### src/rtl/l3_mshr_pkg.sv
// rtl/l3_mshr_pkg.sv - shared types and width helpers for the L3 MSHR controller
package l3_mshr_pkg;

    typedef enum logic [1:0] {
        ST_IDLE   = 2'd0,
        ST_ISSUE  = 2'd1,
        ST_WAIT   = 2'd2,
        ST_REPLAY = 2'd3
    } ent_state_e;

    function automatic int off_w(input int line_bytes);
        return $clog2(line_bytes);
    endfunction

    // Index width that never collapses to zero for single-element arrays
    function automatic int idx_w(input int n);
        return (n > 1) ? $clog2(n) : 1;
    endfunction

endpackage

### src/rtl/l3_mshr_if.sv
// rtl/l3_mshr_if.sv - request, refill, fill and replay handshakes plus status of the MSHR controller
interface l3_mshr_if
    import l3_mshr_pkg::*;
#(
    parameter int NUM_MSHR   = 16,
    parameter int ADDR_WIDTH = 32,
    parameter int LINE_BYTES = 64,
    parameter int ID_WIDTH   = 8
) ();
    localparam int OFF_W = off_w(LINE_BYTES);
    localparam int IDX_W = idx_w(NUM_MSHR);

    logic                    req_valid;
    logic                    req_ready;
    logic [ADDR_WIDTH-1:0]   req_addr;
    logic [ID_WIDTH-1:0]     req_id;
    logic                    req_write;
    logic                    miss_valid;
    logic                    miss_ready;
    logic [ADDR_WIDTH-OFF_W-1:0] miss_addr;
    logic [IDX_W-1:0]        miss_tag;
    logic                    fill_valid;
    logic                    fill_ready;
    logic [IDX_W-1:0]        fill_tag;
    logic                    rsp_valid;
    logic                    rsp_ready;
    logic [ID_WIDTH-1:0]     rsp_id;
    logic                    rsp_write;
    logic [OFF_W-1:0]        rsp_offset;
    logic                    full;
    logic [IDX_W:0]          busy_cnt;
    logic                    err;

    modport slave (
        input  req_valid, req_addr, req_id, req_write, miss_ready, fill_valid, fill_tag, rsp_ready,
        output req_ready, miss_valid, miss_addr, miss_tag, fill_ready,
               rsp_valid, rsp_id, rsp_write, rsp_offset, full, busy_cnt, err
    );

    modport master (
        output req_valid, req_addr, req_id, req_write, miss_ready, fill_valid, fill_tag, rsp_ready,
        input  req_ready, miss_valid, miss_addr, miss_tag, fill_ready,
               rsp_valid, rsp_id, rsp_write, rsp_offset, full, busy_cnt, err
    );

endinterface

### src/rtl/l3_mshr_prio_enc.sv
// rtl/l3_mshr_prio_enc.sv - lowest-index first-set encoder with any-bit
module l3_mshr_prio_enc
    import l3_mshr_pkg::*;
#(
    parameter int  N = 16,
    localparam int W = idx_w(N)
) (
    input  logic [N-1:0] vec,
    output logic [W-1:0] idx,
    output logic         any
);

    always_comb begin
        idx = '0;
        for (int i = N - 1; i >= 0; i--) begin
            if (vec[i]) idx = W'(i);
        end
    end

    assign any = |vec;

endmodule

### src/rtl/l3_mshr_ctrl.sv
// rtl/l3_mshr_ctrl.sv - multi-target L3 MSHR: merge misses per line, issue one refill, replay targets in order
module l3_mshr_ctrl
    import l3_mshr_pkg::*;
#(
    parameter int NUM_MSHR   = 16,
    parameter int NUM_TGT    = 4,
    parameter int ADDR_WIDTH = 32,
    parameter int LINE_BYTES = 64,
    parameter int ID_WIDTH   = 8
) (
    input logic      clk,
    input logic      rst_n,
    l3_mshr_if.slave bus
);
    localparam int OFF_W  = off_w(LINE_BYTES);
    localparam int IDX_W  = idx_w(NUM_MSHR);
    localparam int TGT_W  = idx_w(NUM_TGT);
    localparam int CNT_W  = $clog2(NUM_TGT + 1);
    localparam int LINE_W = ADDR_WIDTH - OFF_W;

    typedef struct packed {
        logic [ID_WIDTH-1:0] id;
        logic                write;
        logic [OFF_W-1:0]    offset;
    } tgt_t;

    ent_state_e        state_q [NUM_MSHR];
    ent_state_e        state_d [NUM_MSHR];
    logic [LINE_W-1:0] line_q  [NUM_MSHR];
    logic [CNT_W-1:0]  cnt_q   [NUM_MSHR];
    tgt_t              tgt_q   [NUM_MSHR][NUM_TGT];

    logic [LINE_W-1:0]   req_line;
    tgt_t                req_tgt;
    logic [NUM_MSHR-1:0] hit_vec, free_vec, issue_vec;
    logic [IDX_W-1:0]    match_idx, free_idx, issue_sel, miss_idx;
    logic                match_any, free_any, issue_any;
    logic                req_ready, req_fire, alloc, append;
    logic                miss_fire, fill_fire, fill_ok, rsp_fire, rsp_last, free_fire;
    logic                hold_q;
    logic [IDX_W-1:0]    hold_idx_q;
    logic                rp_active_q;
    logic [IDX_W-1:0]    rp_idx_q;
    logic [TGT_W-1:0]    rp_ptr_q;
    logic [IDX_W:0]      busy_q;
    logic                err_q;
    tgt_t                rsp_tgt;

    assign req_line = bus.req_addr[ADDR_WIDTH-1:OFF_W];
    assign req_tgt  = '{id: bus.req_id, write: bus.req_write, offset: bus.req_addr[OFF_W-1:0]};

    always_comb begin
        match_idx = '0;
        for (int i = 0; i < NUM_MSHR; i++) begin
            hit_vec[i]   = (state_q[i] != ST_IDLE) && (line_q[i] == req_line);
            free_vec[i]  = (state_q[i] == ST_IDLE);
            issue_vec[i] = (state_q[i] == ST_ISSUE);
            if (hit_vec[i]) match_idx = match_idx | IDX_W'(i);
        end
    end
    assign match_any = |hit_vec;

    l3_mshr_prio_enc #(.N(NUM_MSHR)) u_free_enc  (.vec(free_vec),  .idx(free_idx),  .any(free_any));
    l3_mshr_prio_enc #(.N(NUM_MSHR)) u_issue_enc (.vec(issue_vec), .idx(issue_sel), .any(issue_any));

    // A stalled refill keeps its entry even if a lower-index entry enters ISSUE meanwhile
    assign miss_idx       = hold_q ? hold_idx_q : issue_sel;
    assign bus.miss_valid = issue_any;
    assign bus.miss_tag   = issue_any ? miss_idx : '0;
    assign bus.miss_addr  = issue_any ? line_q[miss_idx] : '0;
    assign miss_fire      = issue_any && bus.miss_ready;

    assign bus.fill_ready = !rp_active_q;
    assign fill_fire      = bus.fill_valid && !rp_active_q;
    assign fill_ok        = fill_fire && (state_q[bus.fill_tag] == ST_WAIT);

    assign rsp_tgt        = tgt_q[rp_idx_q][rp_ptr_q];
    assign rsp_fire       = rp_active_q && bus.rsp_ready;
    assign rsp_last       = (CNT_W'(rp_ptr_q) + CNT_W'(1)) == cnt_q[rp_idx_q];
    assign free_fire      = rsp_fire && rsp_last;
    assign bus.rsp_valid  = rp_active_q;
    assign bus.rsp_id     = rp_active_q ? rsp_tgt.id     : '0;
    assign bus.rsp_write  = rp_active_q ? rsp_tgt.write  : 1'b0;
    assign bus.rsp_offset = rp_active_q ? rsp_tgt.offset : '0;

    // Merging into an entry whose fill lands this cycle would miss the replay snapshot
    always_comb begin
        if (match_any)
            req_ready = (state_q[match_idx] != ST_REPLAY) &&
                        (cnt_q[match_idx] != CNT_W'(NUM_TGT)) &&
                        !(fill_fire && (bus.fill_tag == match_idx));
        else
            req_ready = free_any;
    end
    assign bus.req_ready = req_ready;
    assign req_fire      = bus.req_valid && req_ready;
    assign alloc         = req_fire && !match_any;
    assign append        = req_fire && match_any;

    assign bus.full     = !free_any;
    assign bus.busy_cnt = busy_q;
    assign bus.err      = err_q;

    always_comb begin
        state_d = state_q;
        if (alloc)     state_d[free_idx]     = ST_ISSUE;
        if (miss_fire) state_d[miss_idx]     = ST_WAIT;
        if (fill_ok)   state_d[bus.fill_tag] = ST_REPLAY;
        if (free_fire) state_d[rp_idx_q]     = ST_IDLE;
    end

    always_ff @(posedge clk or negedge rst_n) begin
        if (!rst_n) begin
            for (int i = 0; i < NUM_MSHR; i++) begin
                state_q[i] <= ST_IDLE;
                cnt_q[i]   <= '0;
            end
            hold_q      <= 1'b0;
            hold_idx_q  <= '0;
            rp_active_q <= 1'b0;
            rp_idx_q    <= '0;
            rp_ptr_q    <= '0;
            busy_q      <= '0;
            err_q       <= 1'b0;
        end else begin
            state_q    <= state_d;
            hold_q     <= issue_any && !bus.miss_ready;
            hold_idx_q <= miss_idx;
            if (alloc)     cnt_q[free_idx]  <= CNT_W'(1);
            if (append)    cnt_q[match_idx] <= cnt_q[match_idx] + CNT_W'(1);
            if (free_fire) cnt_q[rp_idx_q]  <= '0;
            if (fill_fire && !fill_ok) err_q <= 1'b1;
            if (fill_ok) begin
                rp_active_q <= 1'b1;
                rp_idx_q    <= bus.fill_tag;
                rp_ptr_q    <= '0;
            end else if (rsp_fire) begin
                if (rsp_last) rp_active_q <= 1'b0;
                else          rp_ptr_q    <= rp_ptr_q + TGT_W'(1);
            end
            busy_q <= busy_q + (IDX_W + 1)'(alloc) - (IDX_W + 1)'(free_fire);
        end
    end

    always_ff @(posedge clk) begin
        if (alloc) begin
            line_q[free_idx]   <= req_line;
            tgt_q[free_idx][0] <= req_tgt;
        end
        if (append) tgt_q[match_idx][cnt_q[match_idx][TGT_W-1:0]] <= req_tgt;
    end

endmodule
### src/flat_wrapper.sv
// flat-port wrapper written by rule: the top's interface ports become plain ports
module l3_mshr_ctrl_flat import l3_mshr_pkg::*;
#(
    parameter int NUM_MSHR   = 16,
    parameter int NUM_TGT    = 4,
    parameter int ADDR_WIDTH = 32,
    parameter int LINE_BYTES = 64,
    parameter int ID_WIDTH   = 8
)
  (clk, rst_n, bus_req_valid, bus_req_addr, bus_req_id, bus_req_write, bus_miss_ready, bus_fill_valid, bus_fill_tag, bus_rsp_ready, bus_req_ready, bus_miss_valid, bus_miss_addr, bus_miss_tag, bus_fill_ready, bus_rsp_valid, bus_rsp_id, bus_rsp_write, bus_rsp_offset, bus_full, bus_busy_cnt, bus_err);
  l3_mshr_if #(.NUM_MSHR(NUM_MSHR), .ADDR_WIDTH(ADDR_WIDTH), .LINE_BYTES(LINE_BYTES), .ID_WIDTH(ID_WIDTH)) bus_i ();
  input logic clk;
  input logic rst_n;
  input wire logic [$bits(bus_i.req_valid)-1:0] bus_req_valid;
  input wire logic [$bits(bus_i.req_addr)-1:0] bus_req_addr;
  input wire logic [$bits(bus_i.req_id)-1:0] bus_req_id;
  input wire logic [$bits(bus_i.req_write)-1:0] bus_req_write;
  input wire logic [$bits(bus_i.miss_ready)-1:0] bus_miss_ready;
  input wire logic [$bits(bus_i.fill_valid)-1:0] bus_fill_valid;
  input wire logic [$bits(bus_i.fill_tag)-1:0] bus_fill_tag;
  input wire logic [$bits(bus_i.rsp_ready)-1:0] bus_rsp_ready;
  output wire logic [$bits(bus_i.req_ready)-1:0] bus_req_ready;
  output wire logic [$bits(bus_i.miss_valid)-1:0] bus_miss_valid;
  output wire logic [$bits(bus_i.miss_addr)-1:0] bus_miss_addr;
  output wire logic [$bits(bus_i.miss_tag)-1:0] bus_miss_tag;
  output wire logic [$bits(bus_i.fill_ready)-1:0] bus_fill_ready;
  output wire logic [$bits(bus_i.rsp_valid)-1:0] bus_rsp_valid;
  output wire logic [$bits(bus_i.rsp_id)-1:0] bus_rsp_id;
  output wire logic [$bits(bus_i.rsp_write)-1:0] bus_rsp_write;
  output wire logic [$bits(bus_i.rsp_offset)-1:0] bus_rsp_offset;
  output wire logic [$bits(bus_i.full)-1:0] bus_full;
  output wire logic [$bits(bus_i.busy_cnt)-1:0] bus_busy_cnt;
  output wire logic [$bits(bus_i.err)-1:0] bus_err;
  assign bus_i.req_valid = bus_req_valid;
  assign bus_i.req_addr = bus_req_addr;
  assign bus_i.req_id = bus_req_id;
  assign bus_i.req_write = bus_req_write;
  assign bus_i.miss_ready = bus_miss_ready;
  assign bus_i.fill_valid = bus_fill_valid;
  assign bus_i.fill_tag = bus_fill_tag;
  assign bus_i.rsp_ready = bus_rsp_ready;
  assign bus_req_ready = bus_i.req_ready;
  assign bus_miss_valid = bus_i.miss_valid;
  assign bus_miss_addr = bus_i.miss_addr;
  assign bus_miss_tag = bus_i.miss_tag;
  assign bus_fill_ready = bus_i.fill_ready;
  assign bus_rsp_valid = bus_i.rsp_valid;
  assign bus_rsp_id = bus_i.rsp_id;
  assign bus_rsp_write = bus_i.rsp_write;
  assign bus_rsp_offset = bus_i.rsp_offset;
  assign bus_full = bus_i.full;
  assign bus_busy_cnt = bus_i.busy_cnt;
  assign bus_err = bus_i.err;
  l3_mshr_ctrl #(.NUM_MSHR(NUM_MSHR), .NUM_TGT(NUM_TGT), .ADDR_WIDTH(ADDR_WIDTH), .LINE_BYTES(LINE_BYTES), .ID_WIDTH(ID_WIDTH)) u_core (.clk(clk), .rst_n(rst_n), .bus(bus_i));
endmodule
### config.mk
export PLATFORM = ihp-sg13g2
export DESIGN_NAME = l3_mshr_ctrl_flat
export DESIGN_NICKNAME = d
export VERILOG_FILES = /design/src/rtl/l3_mshr_pkg.sv /design/src/rtl/l3_mshr_if.sv /design/src/rtl/l3_mshr_prio_enc.sv /design/src/rtl/l3_mshr_ctrl.sv /design/src/flat_wrapper.sv
export SDC_FILE = /design/constraint.sdc
export NUM_CORES = 2
export LEC_CHECK = 0
export ABC_AREA = 1
export BUFFER_PORTS_ARGS = -buffer_cell sg13g2_buf_2
export CORE_MARGIN = 25
export CORE_UTILIZATION = 45
export CTS_CLUSTER_DIAMETER = 80
export CTS_CLUSTER_SIZE = 7
export DETAILED_ROUTE_END_ITERATION = 6
export PLACE_DENSITY = 0.61
export SYNTH_ARGS = -nofsm -noshare
export SYNTH_HDL_FRONTEND = slang
export SYNTH_HIERARCHICAL = 1
export SYNTH_SLANG_ARGS = --single-unit
### constraint.sdc
create_clock -name clk -period 3.55 [get_ports clk]
set_input_delay 0.5325 -clock clk [delete_from_list [all_inputs] [get_ports clk]]
set_output_delay 0.5325 -clock clk [all_outputs]
set_load 0.01 [all_outputs]
==> reports/qor.yml <==
run_status:
  outcome: "finished with violations"
  violations: "max-fanout violations, negative setup slack"
placement:
  detailed_place_hpwl_microns: 437000
  dpl_worst_slack_ps: -643
  place.gp.congestion: 0.628
  port_buffers: 106
global_routing:
  overflow: 0
  antenna_found_initial: 7
  grt_pass1_vias: 91640
  grt_first_pass_wirelength_microns: 757000
  grt_max_degree: 17
  grt_use_total_pct: 14.7
timing:
  rsz0062_at_grt: "true"
  fin_crit_ps: 3760
  period_share_pct: 106
  slew_headroom_pct: 70.7
  worst_pin_slew_ps: 735
  finClkSkew_ps: 83.9
  slew_viol_final: 0
  layout_setup_ws_ps: -214
  drv_fanout: 1
  clock.fmax_mhz: 266
  finalSetupViolCount: 916
  hold_viol: 0
  final.setup.tns_ps: -83330
synthesis:
  ys_seq_elements: 1474
  synth.distinct_cells: 37
  ys.flop_type: "dfrbpq_1"
  syn_avg_cell_area_sq_um: 14.5
  netlist_area_sq_mm: 0.176
  seq_area_frac_synth_pct: 41.1
  synthCells: 12090
  ys_warn_count: 6
worst_setup_path:
  max_stage_delay_ps: 170
  slowest_stage: "nor2_2"
  start_kind: "primary input"
  cp.required_ps: 3900
  timing.critical_path.fanout_max: 8
  crit_arrival_ps: 4110
  crit_path_end_kind: "flop"
  worstSetupPathType: "primary input to flop"
  rrSetupSlack_ps: -150
  cpMostUsedCell: "nand2_2"
route:
  ant_nets: 0
  drt-total-wl_microns: 539000
  route.detailed.drc: 0
  via_per_inst: 6.26
  wl_per_cell_microns: 35.2
  drt_iter0_drc: 8492
  via_count: 95732
  firstDrtPassIters: 5
final_layout:
  num_antenna_cells: 0
  layout_common_cells: "nand2_1 (2,350), buf_1 (1,630), dfrbpq_1 (1,442), tiehi (1,376), nand3_1 (1,182)"
  drive_above_1_share_pct: 20.8
  layout.nets: 15327
  area_delta_synth_final_pct: 20.5
  final_common_cell: "nand2_1"
pwr:
  peakVddDrop_mv: 12.8
  p_leak_nw: 12300
  cellPowerDensity_mw_per_mm2: 321
floorplan:
  core_sq_mm: 0.387
  taps: 0
  pin_count: 107
  std_cell_rows: 164
  die_area_sq_mm: 0.455
  initial_core_util_pct: 45.4
  die_x_microns: 675
  die_h_microns: 675
clock_tree:
  clk_path_buf_depth: 4
  cts_tree: "done"
  path_clk_slew_ps: 20
  cts_root_buf: "buf_16"
  clock_sinks: 1474
  clk_latency_ps: 510
  cts_buffers: 268
  cts_max_level: 5
job:
  maxCapViolCount: 0
min_path:
  hold_class: "flop to flop"
==> per-stage QoR <==
stage                     instance area, sq um  power (W)  std cells  utilization (%)  hold slack [ps]
final                                   212000     0.0681      15302             54.7              274
after global routing                    212000     0.0704      15302             54.7             25.2
after CTS                               209000     0.0666      15232             54.1             18.3
after detailed placement                195000     0.0486      14866             50.3              270
after global placement                  194000     0.0483      14856             50.3              267
after floorplan                         186000     0.0402      13465                -              265
==> per-layer routing <==
metal	part of all wire (%)	routed length [microns]	global-route usage, %	vias up
Metal5	0.63	3400	0.144	-
Metal4	10	56100	2.40	260
Metal3	44	237000	23.8	5399
Metal2	45	242000	33.6	44513
Metal1	-	-	-	45560
==> final timing paths <==
| kind | start | to | cells after the start |
|---|---|---|---|
| setup / recovery | bus_req_addr[15] | u_core/tgt_q[11][37]$_DFFE_PP_ | 39 |
| hold / removal | u_core/bus.busy_cnt[4]$_DFF_PN0_ | u_core/bus.busy_cnt[4]$_DFF_PN0_ | 1 |
| setup reg to reg | u_core/state_q[0]$_DFF_PN0_ | u_core/tgt_q[0][2]$_DFFE_PP_ | 38 |
| hold reg to reg | u_core/bus.busy_cnt[4]$_DFF_PN0_ | u_core/bus.busy_cnt[4]$_DFF_PN0_ | 1 |
| max in group asynchronous | rst_n | u_core/cnt_q[31]$_DFF_PN0_ | 4 |
| min in group asynchronous | rst_n | u_core/rp_idx_q[0]$_DFFE_PN0P_ | 1 |
==> sequential cells by signal, summed over array words and instances, names as in the netlist <==
signal / cells
u_core/rp_idx_q: 4
u_core/bus.err: 1
u_core/line_q: 416
u_core/cnt_q: 48
u_core/hold_idx_q: 4
u_core/bus.rsp_valid: 1
u_core/hold_q: 1
u_core/state_q: 32
u_core/rp_ptr_q: 2
u_core/tgt_q: 960
u_core/bus.busy_cnt: 5
==> cells by family (layout without fill, tap and decap cells) <==
| logic type | count (synthesis) | in the layout | share of synthesized area (%) |
|---|---|---|---|
| other cells | 1 | 1376 | 0.00413 |
| compound gates | 1794 | 1794 | 10.1 |
| flops | 1474 | 1474 | 41.1 |
| simple gates | 6635 | 6635 | 32.2 |
| xor+xnor | 199 | 199 | 1.64 |
| buf+inv | 1987 | 3824 | 14.8 |
==> synthesized netlist by cell type (18+ instances only) <==
library cell,n,area share (%)
buf_2,271,1.4
buf_8,315,4.2
nand3b_1,33,0.24
a21oi_1,447,2.3
o21ai_1,539,2.8
xor2_1,64,0.53
buf_16,145,3.7
inv_1,578,1.8
nand2_1,2389,9.9
dfrbpq_1,1474,41
xnor2_1,135,1.1
nor4_1,78,0.48
inv_2,25,0.10
a22oi_1,763,4.7
inv_4,18,0.11
buf_1,438,1.8
and2_1,67,0.35
or4_1,22,0.18
nor2_2,157,0.97
nor2_1,1150,4.8
nor3_1,170,0.88
nand3_1,1182,6.1
nor2b_1,109,0.56
nand2_2,1083,6.7
nand4_1,69,0.43
a21o_1,29,0.21
buf_4,184,1.5
nand2b_1,98,0.51
==> critical path, delay by kind of cell <==
kind	cells	cell delay, ps
AOI/OAI and AO/OA	1	90
buffers and inverters	15	1570
and+or+nand+nor	23	1910
==> timing repair <==
item / 4_1_cts / 5_1_grt
gates resized for setup: 279 / 313
pin swaps: 92 / 147
hold buffers: 0 / 1
endpoints found under the setup margin: 929 / 808
setup buffers: 72 / 78
hold endpoints to repair: 0 / 1
==> cell type report <==
| cell class | count | area [sq um] |
|---|---|---|
| fillers | 21840 | 175000 |
| clock buffers | 280 | 12600 |
| flip-flops and latches | 1474 | 72300 |
| multi-input cells | 8628 | 78800 |
| inverters | 634 | 3800 |
| clock inverters | 16 | 112 |
| repair buffers | 2894 | 34200 |
| tie cells | 1376 | 9990 |
==> power by group <==
part | internal, W | total, W | switching, W
registers | 0.0265 | 0.0288 | 0.00225
clock network | 0.0114 | 0.0171 | 0.00568
logic | 0.00876 | 0.0222 | 0.0134
No activity file was read; power rests on OpenSTA's default activity.
